File: config.mk
export PLATFORM = asap7
export DESIGN_NAME = sum_tx_sequencer
export DESIGN_NICKNAME = d
export VERILOG_FILES = /design/src/rtl/sum_tx_sequencer.sv
export SDC_FILE = /design/constraint.sdc
export NUM_CORES = 1
export LEC_CHECK = 0
export BUFFER_PORTS_ARGS = -buffer_cell BUFx3_ASAP7_75t_R
export CAP_MARGIN = 20
export CELL_PAD_IN_SITES_DETAIL_PLACEMENT = 0
export CELL_PAD_IN_SITES_GLOBAL_PLACEMENT = 1
export CORE_ASPECT_RATIO = 1.25
export CORE_MARGIN = 1
export CORE_UTILIZATION = 30
export CORNER = TC
export DETAILED_ROUTE_END_ITERATION = 6
export HOLD_SLACK_MARGIN = 3.0
export PLACE_DENSITY_LB_ADDON = 0.1
export SLEW_MARGIN = 5
export SYNTH_ARGS = -nofsm -noshare
export SYNTH_HDL_FRONTEND = slang
export SYNTH_SLANG_ARGS = --single-unit
File: constraint.sdc
# times in ps, capacitances in fF
create_clock -name clk -period 360 [get_ports clk]
set_input_delay 72 -clock clk [delete_from_list [all_inputs] [get_ports clk]]
set_output_delay 72 -clock clk [all_outputs]
set_load 2 [all_outputs]
File: src/rtl/sum_tx_sequencer.sv
// Latches two 4-bit operands from asynchronous save strobes and sends
// "A+B=DD\r\n" as eight bytes through a start/busy UART handshake.
//
// state       | meaning
// S_IDLE      | no report active, waiting for pending
// S_LOAD      | snapshot operands and sum, clear pending, index 0
// S_START     | wait for UART idle, then pulse tx_start
// S_WAIT_ACK  | wait for tx_busy to rise, bounded by ACK_TIMEOUT
// S_WAIT_DONE | wait for tx_busy to fall
// S_NEXT      | finish after byte 7, otherwise advance the index
module sum_tx_sequencer #(
    parameter int ACK_TIMEOUT = 1023,
    parameter int SYNC_STAGES = 2
) (
    input  logic       clk,
    input  logic       reset,
    input  logic       save_a_n,
    input  logic       save_b_n,
    input  logic [3:0] data_input,
    input  logic       tx_busy,
    output logic [7:0] tx_data,
    output logic       tx_start,
    output logic       seq_busy,
    output logic [4:0] sum_out,
    output logic       tx_error
);

    localparam int CW = $clog2(ACK_TIMEOUT + 1);
    localparam logic [CW-1:0] TMO_LOAD = CW'(ACK_TIMEOUT - 1);
    localparam logic [1:0] FILL_DONE = 2'(SYNC_STAGES);

    typedef enum logic [2:0] {
        S_IDLE, S_LOAD, S_START, S_WAIT_ACK, S_WAIT_DONE, S_NEXT
    } state_t;

    state_t r_state, w_state_nxt;

    logic [SYNC_STAGES-1:0] r_sync_a, r_sync_b;
    logic       r_prev_a, r_prev_b, r_arm_a, r_arm_b;
    logic [1:0] r_fill_cnt;
    logic       w_fill_done, w_lvl_a, w_lvl_b, w_ev_a, w_ev_b;

    logic [3:0] r_reg_a, r_reg_b, r_op_a, r_op_b;
    logic       r_pending;
    logic [4:0] r_sum;
    logic [2:0] r_idx;
    logic [CW-1:0] r_tmo_cnt;
    logic [7:0] r_tx_data;
    logic       r_tx_start, r_tx_error;

    logic       w_load, w_fire, w_timeout, w_advance;
    logic [1:0] w_tens;
    logic [3:0] w_units;
    logic [7:0] w_byte;

    function automatic logic [7:0] f_hex(input logic [3:0] v);
        return (v < 4'd10) ? (8'h30 + {4'h0, v}) : (8'h37 + {4'h0, v});
    endfunction

    assign w_lvl_a     = r_sync_a[SYNC_STAGES-1];
    assign w_lvl_b     = r_sync_b[SYNC_STAGES-1];
    assign w_fill_done = (r_fill_cnt == FILL_DONE);
    // Arming only once the chain shows a real high keeps a pin held low
    // through reset from looking like a fresh falling edge.
    assign w_ev_a = r_arm_a & r_prev_a & ~w_lvl_a;
    assign w_ev_b = r_arm_b & r_prev_b & ~w_lvl_b;

    always_ff @(posedge clk) begin
        if (reset) begin
            r_sync_a   <= '1;
            r_sync_b   <= '1;
            r_prev_a   <= 1'b1;
            r_prev_b   <= 1'b1;
            r_arm_a    <= 1'b0;
            r_arm_b    <= 1'b0;
            r_fill_cnt <= 2'd0;
        end else begin
            r_sync_a <= {r_sync_a[SYNC_STAGES-2:0], save_a_n};
            r_sync_b <= {r_sync_b[SYNC_STAGES-2:0], save_b_n};
            r_prev_a <= w_lvl_a;
            r_prev_b <= w_lvl_b;
            r_arm_a  <= r_arm_a | (w_fill_done & w_lvl_a);
            r_arm_b  <= r_arm_b | (w_fill_done & w_lvl_b);
            if (!w_fill_done) r_fill_cnt <= r_fill_cnt + 2'd1;
        end
    end

    always_ff @(posedge clk) begin
        if (reset) r_state <= S_IDLE;
        else       r_state <= w_state_nxt;
    end

    always_comb begin
        w_state_nxt = r_state;
        w_load      = 1'b0;
        w_fire      = 1'b0;
        w_timeout   = 1'b0;
        w_advance   = 1'b0;
        case (r_state)
            S_IDLE:      if (r_pending) w_state_nxt = S_LOAD;
            S_LOAD: begin
                w_load      = 1'b1;
                w_state_nxt = S_START;
            end
            S_START: begin
                if (!tx_busy) begin
                    w_fire      = 1'b1;
                    w_state_nxt = S_WAIT_ACK;
                end
            end
            S_WAIT_ACK: begin
                if (tx_busy) begin
                    w_state_nxt = S_WAIT_DONE;
                end else if (r_tmo_cnt == '0) begin
                    w_timeout   = 1'b1;
                    w_state_nxt = S_IDLE;
                end
            end
            S_WAIT_DONE: if (!tx_busy) w_state_nxt = S_NEXT;
            S_NEXT: begin
                if (r_idx == 3'd7) begin
                    w_state_nxt = S_IDLE;
                end else begin
                    w_advance   = 1'b1;
                    w_state_nxt = S_START;
                end
            end
            default:     w_state_nxt = S_IDLE;
        endcase
    end

    always_comb begin
        w_tens  = 2'd0;
        w_units = r_sum[3:0];
        if (r_sum >= 5'd30) begin
            w_tens  = 2'd3;
            w_units = 4'(r_sum - 5'd30);
        end else if (r_sum >= 5'd20) begin
            w_tens  = 2'd2;
            w_units = 4'(r_sum - 5'd20);
        end else if (r_sum >= 5'd10) begin
            w_tens  = 2'd1;
            w_units = 4'(r_sum - 5'd10);
        end
    end

    always_comb begin
        w_byte = 8'h00;
        case (r_idx)
            3'd0: w_byte = f_hex(r_op_a);
            3'd1: w_byte = 8'h2B;
            3'd2: w_byte = f_hex(r_op_b);
            3'd3: w_byte = 8'h3D;
            3'd4: w_byte = 8'h30 + {6'd0, w_tens};
            3'd5: w_byte = 8'h30 + {4'd0, w_units};
            3'd6: w_byte = 8'h0D;
            3'd7: w_byte = 8'h0A;
            default: w_byte = 8'h00;
        endcase
    end

    always_ff @(posedge clk) begin
        if (reset) begin
            r_reg_a    <= 4'd0;
            r_reg_b    <= 4'd0;
            r_op_a     <= 4'd0;
            r_op_b     <= 4'd0;
            r_pending  <= 1'b0;
            r_sum      <= 5'd0;
            r_idx      <= 3'd0;
            r_tmo_cnt  <= '0;
            r_tx_data  <= 8'h00;
            r_tx_start <= 1'b0;
            r_tx_error <= 1'b0;
        end else begin
            r_tx_start <= w_fire;
            if (w_fire) r_tx_data <= w_byte;
            if (w_ev_a) r_reg_a <= data_input;
            if (w_ev_b) r_reg_b <= data_input;
            // A save_b landing in the LOAD cycle must survive the clear.
            r_pending <= (r_pending & ~w_load) | w_ev_b;
            if (w_load) begin
                r_op_a <= r_reg_a;
                r_op_b <= r_reg_b;
                r_sum  <= {1'b0, r_reg_a} + {1'b0, r_reg_b};
                r_idx  <= 3'd0;
            end else if (w_advance) begin
                r_idx  <= r_idx + 3'd1;
            end
            if (w_fire)
                r_tmo_cnt <= TMO_LOAD;
            else if (r_state == S_WAIT_ACK && r_tmo_cnt != '0)
                r_tmo_cnt <= r_tmo_cnt - 1'b1;
            if (w_timeout) r_tx_error <= 1'b1;
        end
    end

    assign tx_data  = r_tx_data;
    assign tx_start = r_tx_start;
    assign seq_busy = (r_state != S_IDLE);
    assign sum_out  = r_sum;
    assign tx_error = r_tx_error;

endmodule

==> key figures, run 1 <==
Finish
  • Antenna cell count: 0
  • Non-filler instance count after layout: 440
  • End-of-flow core utilization: 0.3495
  • Area grow syn2layout: 14.50%
  • Finished layout cell area: between 40 and 50 µm²
  • Fillcell total: 686
  • Share of layout cells above drive strength 1: 0.3517
  • NumNets Final: between 300 and 400

Detailed routing
  • Post-detailed-route DRC marker count: 0
  • Count of TritonRoute iterations in the first routing pass: 4
  • Routed length per placed instance: between 1.5 and 2 µm
  • Detailed-route wire length: 745 µm
  • Iteration-0 DRC Markers: 63
  • Vias post-DR: between 2000 and 3000
  • Residual antenna-violating net count after detailed routing: 0
  • Average vias per placed instance: 6.064

Power
  • Worst vdd ir: between 3 and 4 mV
  • Leak Pwr: approximately 44 nW
  • Power density over cell area: approximately 15000 nW/µm²

STA
  • Highest Clock Rate: approximately 3500 MHz
  • Period utilisation layout: 0.8023
  • Worst path setup slack after routing: 71.16 ps
  • Measured slew at the worst slew-check pin: 143.2 ps
  • Slew margin rel.: 0.5526
  • Final number of hold-violating endpoints: 0
  • Final setup violation count: 0
  • Total negative slack for setup checks: 0 ps
  • Final Critical Period: ~290 ps
  • Slew Viols, Final: 0
  • Clock Skew: between 3 and 4 ps
  • Unrepaired setup endpoints after global routing: false

CTS
  • Deepest clock path buffer count: 2
  • TritonCTS clock tree: done
  • Worst skew pair latency: 61 ps
  • Root buffer cell: BUFx4
  • Worst-path clk slew: approximately 22 ps
  • Sink count of the clock tree: 57
  • Post_cts resized: 0
  • Post-CTS setup-driven buffer insertion count: 0
  • Number of H-tree levels: 3
  • Post-cts hold buffer count: 0
  • CTS buffer count: 9

Setup path
  • Worst-path maximum fanout: 11
  • Worst path max stage delay: a little under 90 ps
  • Sum of buffers and inverters on the critical path: 2
  • Worst Setup Start Kind: register
  • Ordered cell list for the critical path: AND3x1 > INVx1 > BUFx3
  • Largest delay share family, worst path: flip-flops
  • Element type at the critical path end: output pin
  • Library cell contributing the largest single delay on the critical path: DFFHQNx1
  • Required time reported for the critical path endpoint: around 290 ps
  • WS Path Type: register to output pin
  • Data arrival, critical path: 217 ps

GRT
  • Wire length of the first global-routing pass: roughly 1200 µm
  • Grt total ovfl: 0
  • Largest net degree at the start of global routing: 30
  • Vias in the first global route: 2610
  • GRT Overall Usage: 0.05147

Placement
  • Pre-CTS worst setup slack: approximately 69 ps
  • Buffers added on ports: 23
  • DP Area: between 40 and 50 µm²
  • HPWL Detailed: between 500 and 600 µm
  • Routability-driven placement congestion ratio: slightly above 0.5
  • Cell count after placement: about 420

Logic synthesis
  • Unique cell type count in the Yosys netlist: 31
  • Syn_nets: roughly 330
  • Average cell area after synthesis: between 0.1 and 0.15 µm²
  • Syn. warnings: 1
  • Number of flip-flops and latches in the synthesized netlist: 57
  • Share of synthesized area occupied by flip-flops and latches: 0.4031
  • Mapped Cells: 319
  • Area of the mapped netlist: 41.23 µm²

Floorplanning
  • Placeable core area: roughly 140 µm²
  • Initial cell density of the core: 0.3053
  • Die footprint: ~190 µm²
  • Die span in y: approximately 15 µm
  • Count of pins on the block boundary: 25
  • Standard-cell rows: 48
  • Die width: between 10 and 15 µm

Outcome
  • Outcome: finished, final reports clean

Flow run
  • Total of max-cap violations: 0

Worst hold path
  • Hold Crit Class: input port to register
==> logic make-up (layout without fill, tap and decap cells) <==
kind of cell	Yosys count	in the layout	share of synthesized area
adders and majority gates	4	4	0.01839
other	1	1	0.001061
xor gates and xnor gates	16	16	0.06259
AOI/OAI and AO/OA	80	80	0.2203
and+or+nand+nor	96	96	0.2097
buffers and inverters	65	90	0.08487
DFF	57	57	0.4031
==> routing by layer <==
layer	track usage	wire length (µm)
M7	0	0
M6	0	0
M5	0.01929	20
M4	0.01686	41
M3	0.1075	386
M2	0.1059	296
==> layout make-up <==
cell class,count,area (µm²),share of cell area
multi-input combinational,196,21.07,0.4463
sequential,57,16.62,0.3521
tap,96,2.799,0.05930
timing repair buffer,27,2.362,0.05003
inverter,47,2.172,0.04602
clock buffer,14,1.997,0.04231
clock inverter,2,0.1458,0.003088
tie,1,0.04374,0.0009265
==> synthesized netlist by cell type <==
| cell type | count | area share |
|---|---|---|
| INVx5 | 1 | 0.0025 |
| XOR2x1 | 1 | 0.0042 |
| AND3x2 | 1 | 0.0025 |
| BUFx2 | 17 | 0.030 |
| AO21x1 | 11 | 0.023 |
| MAJx3 | 1 | 0.0035 |
| BUFx3 | 1 | 0.0021 |
| AND4x1 | 3 | 0.0074 |
| DFFHQNx1 | 57 | 0.40 |
| AND2x2 | 7 | 0.015 |
| XOR2x2 | 6 | 0.023 |
| OAI21x1 | 1 | 0.0028 |
| NAND2x1 | 35 | 0.074 |
| OA21x2 | 15 | 0.037 |
| OR4x1 | 3 | 0.0074 |
| AO32x1 | 4 | 0.011 |
| AND5x1 | 3 | 0.0085 |
| XNOR2x2 | 9 | 0.035 |
| INVx1 | 42 | 0.045 |
| FAx1 | 3 | 0.015 |
| INVx2 | 4 | 0.0057 |
| AND3x1 | 21 | 0.045 |
| AOI211x1 | 3 | 0.013 |
| OA211x2 | 31 | 0.088 |
| OR3x1 | 14 | 0.030 |
| AO221x1 | 4 | 0.014 |
| AND2x4 | 1 | 0.0035 |
| AOI21x1 | 11 | 0.031 |
| TIELOx1 | 1 | 0.0011 |
| NOR2x1 | 6 | 0.013 |
| OR2x2 | 2 | 0.0042 |
==> path summary, 6_finish.rpt <==
| check | start | endpoint | slack, ps | cells past startpoint |
|---|---|---|---|---|
| max | r_state[1] | seq_busy | 71 | 3 |
| min | save_a_n | r_sync_a[0] | 30 | 2 |
| max reg2reg | r_state[1] | r_tmo_cnt[8] | 73 | 6 |
| min reg2reg | r_sync_a[0] | r_sync_a[1] | 46 | 1 |
==> cells in the final DEF (no fill, tap or decap), types with 2 or more instances in the layout <==
master,synthesis,final
AND4x1,3,3
BUFx4f,0,2
DFFHQNx1,57,57
XOR2x2,6,6
INVx2,4,4
INVx1,42,42
AND2x2,7,7
INVx3,0,2
OA211x2,31,31
AO221x1,4,4
NAND2x1,35,35
AND3x1,21,21
AOI21x1,11,11
AND5x1,3,3
XNOR2x2,9,9
BUFx3,1,27
NOR2x1,6,6
FAx1,3,3
OA21x2,15,15
BUFx4,0,9
AO32x1,4,4
BUFx10,0,2
AOI211x1,3,3
OR2x2,2,2
OR3x1,14,14
OR4x1,3,3
AO21x1,11,11
==> stage by stage <==
stage / power, W / hold slack (ps)
global placement: 0.0005258 / 45.98
detailed placement: 0.0005249 / 46.27
floorplan: 0.0004881 / 45.68
finish: 0.0006959 / 29.63
CTS: 0.0007015 / 28.08
global route: 0.0007219 / 24.79
==> state kept, by name (all words and copies together) (netlist names), 3 cells and up <==
| name | count |
|---|---|
| r_idx | 3 |
| r_state | 3 |
| tx_data | 7 |
| r_op_a | 4 |
| r_op_b | 4 |
| r_reg_a | 4 |
| sum_out | 5 |
| r_reg_b | 4 |
| r_tmo_cnt | 10 |
==> where the power goes <==
| part | switching (W) | leakage [nW] | internal (W) |
|---|---|---|---|
| Sequential | 0.0000384 | 12.6 | 0.000248 |
| Combinational | 0.000104 | 28.9 | 0.000124 |
| Clock | 0.0000733 | 2.83 | 0.000108 |
| Total | 0.000216 | 44.4 | 0.000480 |
(Power assumes the default switching activity.)
==> run 2, diff against run 1 <==
- clock period: 360 -> 240 ps (I/O delays scaled with it)
==> key figures, run 2 (synthesized netlist as in run 1, its figures left out) <==
Power
  • Power Internal: 0.0008044 W
  • Clock power frac: 0.235
  • Switching portion of total power: 0.3041
  • Worst vdd ir: 4.898 mV
  • Switching power: between 0.0003 and 0.0004 W
  • Comb pwr share: 0.409
  • Power density over cell area: 21830 nW/µm²
  • Leak Pwr: 55.48 nW
  • Part of the power in registers: 0.356

Outcome
  • Violated checks: negative setup slack
  • Outcome: complete, but fails checks

CTS
  • Root buffer cell: BUFx4
  • Worst-path clk slew: about 21 ps
  • Sink count of the clock tree: 57
  • Number of H-tree levels: 3
  • CTS buffer count: 9
  • TritonCTS clock tree: done
  • Deepest clock path buffer count: 2
  • Worst skew pair latency: just over 60 ps

Placement
  • DP Area: around 49 µm²
  • Cell count after placement: ~460
  • Routability-driven placement congestion ratio: 0.5088
  • Pre-CTS worst setup slack: -26.23 ps
  • Buffers added on ports: 23
  • HPWL Detailed: 597.1 µm

GRT
  • Largest net degree at the start of global routing: 34
  • Vias in the first global route: 2763
  • GRT Overall Usage: 0.05533
  • Most used routing layer in global routing: M3
  • Wire length of the first global-routing pass: 1297 µm
  • GR M2 Demand/Resource: 0.1099
  • Global Route M3 Usage: 0.1170
  • Grt total ovfl: 0
  • M4 usage in global routing: 0.01881

Detailed routing
  • Average vias per placed instance: a little under 6
  • Detailed-route wire length: between 800 and 900 µm
  • Post-detailed-route DRC marker count: 0
  • Routed length per placed instance: 1.632 µm
  • Vias post-DR: about 2900
  • Iteration-0 DRC Markers: 91
  • Count of TritonRoute iterations in the first routing pass: 5
  • Residual antenna-violating net count after detailed routing: 0

STA
  • Clock Skew: about 3.6 ps
  • Final number of hold-violating endpoints: 0
  • Final Critical Period: 259.0 ps
  • Measured slew at the worst slew-check pin: roughly 81 ps
  • Highest Clock Rate: 3861 MHz
  • Period utilisation layout: 1.079
  • Unrepaired setup endpoints after global routing: true
  • Final setup violation count: 2
  • Slew Viols, Final: 0
  • Slew margin rel.: 0.7458
  • Worst path setup slack after routing: -18.97 ps

Setup path
  • Cell repeated most along the worst path: FAx1
  • Required time reported for the critical path endpoint: about 290 ps
  • Reg2reg setup slack: -19 ps
  • WS Path Type: register to register
  • Worst Setup Start Kind: register
  • Worst path max stage delay: a little under 60 ps
  • Ordered cell list for the critical path: NOR2x1 > FAx1 > INVx1 > FAx1 > INVx1 > FAx1 > NAND2x1 > OA211x2
  • Data arrival, critical path: about 310 ps
  • Worst-path maximum fanout: 2
  • Element type at the critical path end: register
  • Library cell contributing the largest single delay on the critical path: DFFHQNx1

Finish
  • Max reg flops: 10
  • NumNets Final: approximately 400
  • Non-filler instance count after layout: a little under 500
  • Largest reg by FF count: r_tmo_cnt
  • Area grow syn2layout: 28.43%
  • Most frequent cells in the layout: 68 x BUFx3, 56 x DFFHQNx1, 40 x INVx1, 34 x NAND2x1, 31 x OA211x2
  • Share of layout cells above drive strength 1: 0.4545
  • End-of-flow core utilization: 0.3921
  • Antenna cell count: 0
  • Commonest non-fill, non-tap cell in the layout: BUFx3
  • Finished layout cell area: 52.95 µm²

Flow run
  • Total of max-cap violations: 0

Floorplanning
  • Count of pins on the block boundary: 25
  • Die width: 12.49 µm
  • Die footprint: between 150 and 200 µm²
  • Placeable core area: ~140 µm²
  • Standard-cell rows: 48
  • Initial cell density of the core: 0.3053
  • Die span in y: 15.11 µm

Worst hold path
  • Hold Crit Class: input port to register
## run 2: power by group through the flow
| stage | clock (W) | sequential [W] | combinational (W) |
|---|---|---|---|
| 3_5_place_dp | 0 | 0.000423 | 0.000435 |
| 3_3_place_gp | 0 | 0.000423 | 0.000434 |
| 4_1_cts | 0.000277 | 0.000411 | 0.000441 |
| 6_report | 0.000272 | 0.000412 | 0.000472 |
| 2_1_floorplan | 0 | 0.000432 | 0.000307 |
| 5_1_grt | 0.000286 | 0.000415 | 0.000496 |
## run 2: worst max-delay path, delay by kind of cell, from the launching register on
family                     cells  cell delay, ps
AOI/OAI and AO/OA              1              27
adders and majority gates      3              93
buffers and inverters          2              34
DFF                            1              58
and+or+nand+nor                2              34
## run 2: worst paths after layout
check / endpoint / cells after the start / startpoint
min reg2reg: r_sync_b[1] / 1 / r_sync_b[0]
min: r_reg_a[3] / 2 / data_input[3]
max: sum_out[3] / 8 / r_reg_b[0]
max reg2reg: sum_out[3] / 8 / r_reg_b[0]
## run 2: layer usage
metal | wire length (µm) | vias to the layer above
M1 | - | 1217
M2 | 316 | 1557
M3 | 428 | 61
M4 | 31 | 23
M5 | 26 | 0
M6 | 0 | 0
M7 | 0 | -
## run 2: layout make-up
cell class,instances,area (µm²)
timing repair buffer,79,7.377
clock buffer,14,1.997
sequential,57,16.64
inverter,47,2.202
tap,96,2.799
clock inverter,2,0.1458
multi-input combinational,196,21.75
fill,707,82.11
tie,1,0.04374
## run 2: timing repair
action | in CTS | in global routing
cloned | 0 | 1
gates resized for setup | 2 | 9
hold buffers | 0 | 2
hold endpoints to repair | 0 | 2
setup endpoints to repair | 4 | 9
pin swaps | 5 | 12
setup buffers | 3 | 8
## run 2: per-stage QoR
| stage | power (W) | hold WS (ps) | TNS (ps) |
|---|---|---|---|
| floorplan | 0.0007384 | 45.68 | -42.60 |
| global placement | 0.0008570 | 46.41 | -22.42 |
| global route | 0.001198 | 11.62 | -62.52 |
| finish | 0.001156 | 16.60 | -28.83 |
| detailed placement | 0.0008574 | 46.64 | -26.66 |
| CTS | 0.001129 | 3.678 | -38.77 |
==> run 3, diff against run 2 <==
- PLACE_DENSITY: default -> 0.54
- PLACE_DENSITY_LB_ADDON: 0.1 -> default
==> key figures, run 3 (synthesized netlist as in run 1, its figures left out) <==
Floorplanning
  • Die footprint: about 190 µm²
  • Standard-cell rows: 48
  • Count of pins on the block boundary: 25
  • Die width: between 10 and 15 µm
  • Initial cell density of the core: 0.3053
  • Die span in y: around 15 µm
  • Placeable core area: 135.1 µm²

Setup path
  • Data arrival, critical path: 311 ps
  • Worst R2R Path Depth: 8
  • Worst-path maximum fanout: 2
  • Required time reported for the critical path endpoint: 289 ps
  • Crit path launch: r_reg_a[0]
  • R2r startpoint: r_reg_a[0]
  • Worst Setup Start Kind: register
  • WS Path Type: register to register
  • Element type at the critical path end: register

Worst hold path
  • Min-Delay Path Depth: 2
  • Hold Crit Class: input port to register
  • Worst hold start: reset

STA
  • Final setup violation count: 2
  • Final Critical Period: 261.7 ps
  • Measured slew at the worst slew-check pin: ~80 ps
  • Clock Skew: approximately 3.2 ps
  • Period utilisation layout: 1.090
  • Unrepaired setup endpoints after global routing: true
  • Final number of hold-violating endpoints: 0
  • Highest Clock Rate: ~3800 MHz
  • Slew margin rel.: 0.7471
  • Slew Viols, Final: 0
  • Worst path setup slack after routing: -21.68 ps

Detailed routing
  • Vias post-DR: approximately 2900
  • Detailed-route wire length: 770 µm
  • Count of TritonRoute iterations in the first routing pass: 4
  • M3 Routed Length: 393 µm
  • Residual antenna-violating net count after detailed routing: 0
  • Post-detailed-route DRC marker count: 0
  • Routed M2 length: roughly 310 µm
  • Average vias per placed instance: slightly below 6
  • Routed length per placed instance: between 1.5 and 2 µm
  • M4 wire len: between 30 and 40 µm
  • Iteration-0 DRC Markers: 44

Finish
  • Most frequent cells in the layout: 66 x BUFx3, 56 x DFFHQNx1, 39 x INVx1, 35 x NAND2x1, 31 x OA211x2
  • Max reg flops: 10
  • Fillcell total: between 700 and 800
  • Antenna cell count: 0
  • NumNets Final: just under 400
  • Largest reg by FF count: r_tmo_cnt
  • Share of layout cells above drive strength 1: 0.4436
  • End-of-flow core utilization: 0.3862
  • Commonest non-fill, non-tap cell in the layout: BUFx3
  • Area grow syn2layout: 26.52%
  • Finished layout cell area: between 50 and 60 µm²

GRT
  • Largest net degree at the start of global routing: 22
  • GRT Overall Usage: 0.05298
  • Grt total ovfl: 0
  • Wire length of the first global-routing pass: 1252 µm
  • M4 usage in global routing: 0.01643
  • Global Route M3 Usage: 0.1077
  • Vias in the first global route: 2760
  • GR M2 Demand/Resource: 0.1080
  • Most used routing layer in global routing: M2

Power
  • Worst vdd ir: about 4.8 mV
  • Power density over cell area: ~22000 nW/µm²
  • Leak Pwr: 54.18 nW

CTS
  • Deepest clock path buffer count: 2
  • Number of H-tree levels: 3
  • CTS buffer count: 9
  • Root buffer cell: BUFx4
  • Worst-path clk slew: ~21 ps
  • Worst skew pair latency: 62 ps
  • TritonCTS clock tree: done
  • Sink count of the clock tree: between 50 and 60

Outcome
  • Outcome: complete, but fails checks
  • Violated checks: negative setup slack

Placement
  • HPWL Detailed: between 500 and 600 µm
  • Routability-driven placement congestion ratio: 0.5096
  • Buffers added on ports: 23
  • DP Area: 48.67 µm²

Flow run
  • Total of max-cap violations: 0
run 3: layout make-up:
cell class,instances,area (µm²),share of cell area
clock inverters,2,0.1458,0.002795
well taps,96,2.799,0.05366
clock buffers,14,2.041,0.03913
repair buffers,73,6.765,0.1297
flip-flops and latches,57,16.64,0.3189
inverters,47,2.216,0.04248
multi-input cells,196,21.52,0.4125
tie cells,1,0.04374,0.0008385
run 3: power breakdown:
| group | switching [W] | internal (W) |
|---|---|---|
| logic | 0.000197 | 0.000258 |
| clock network | 0.000110 | 0.000168 |
| registers | 0.0000376 | 0.000372 |
| total | 0.000345 | 0.000798 |
run 3: path summary, 6_finish.rpt:
| path | endpoint | slack, ps |
|---|---|---|
| worst max-delay path | sum_out[3] | -22 |
| worst min-delay path | r_arm_b | 10 |
| worst max register to register | sum_out[3] | -22 |
| worst min register to register | r_sync_a[1] | 45 |
run 3: what timing repair did:
item / CTS / global route
gates cloned: 0 / 0
setup buffers: 7 / 2
hold endpoints to repair: 0 / 2
endpoints found under the setup margin: 3 / 10
resized for setup: 3 / 3
pin swaps: 6 / 12
hold buffers: 0 / 2
run 3: metrics by stage:
stage          hold slack [ps]  total power [W]  TNS [ps]  instances  setup slack (ps)
2_1_floorplan            45.68        0.0007384    -42.60        319            -34.46
3_3_place_gp             45.91        0.0008517    -24.33        459            -23.61
3_5_place_dp             46.15        0.0008508    -31.33        459            -28.77
4_1_cts                  3.455         0.001139    -36.76        482            -26.69
5_1_grt                  7.285         0.001185    -65.90        486            -32.23
6_report                 9.524         0.001143    -30.69        486            -21.68
run 3: routing by layer:
metal / part of all wire / up-vias
M1: - / 1206
M2: 0.41 / 1556
M3: 0.51 / 78
M4: 0.044 / 26
M5: 0.036 / 0
M6: 0 / 0
M7: 0 / -
run 3: worst max-delay path, cell delays in order (launching register included):
cell and delay (ps):
DFFHQNx1 58, NOR2x1 19, FAx1 23, INVx1 17, FAx1 22, INVx1 17
FAx1 50, NAND2x1 16, OA211x2 27
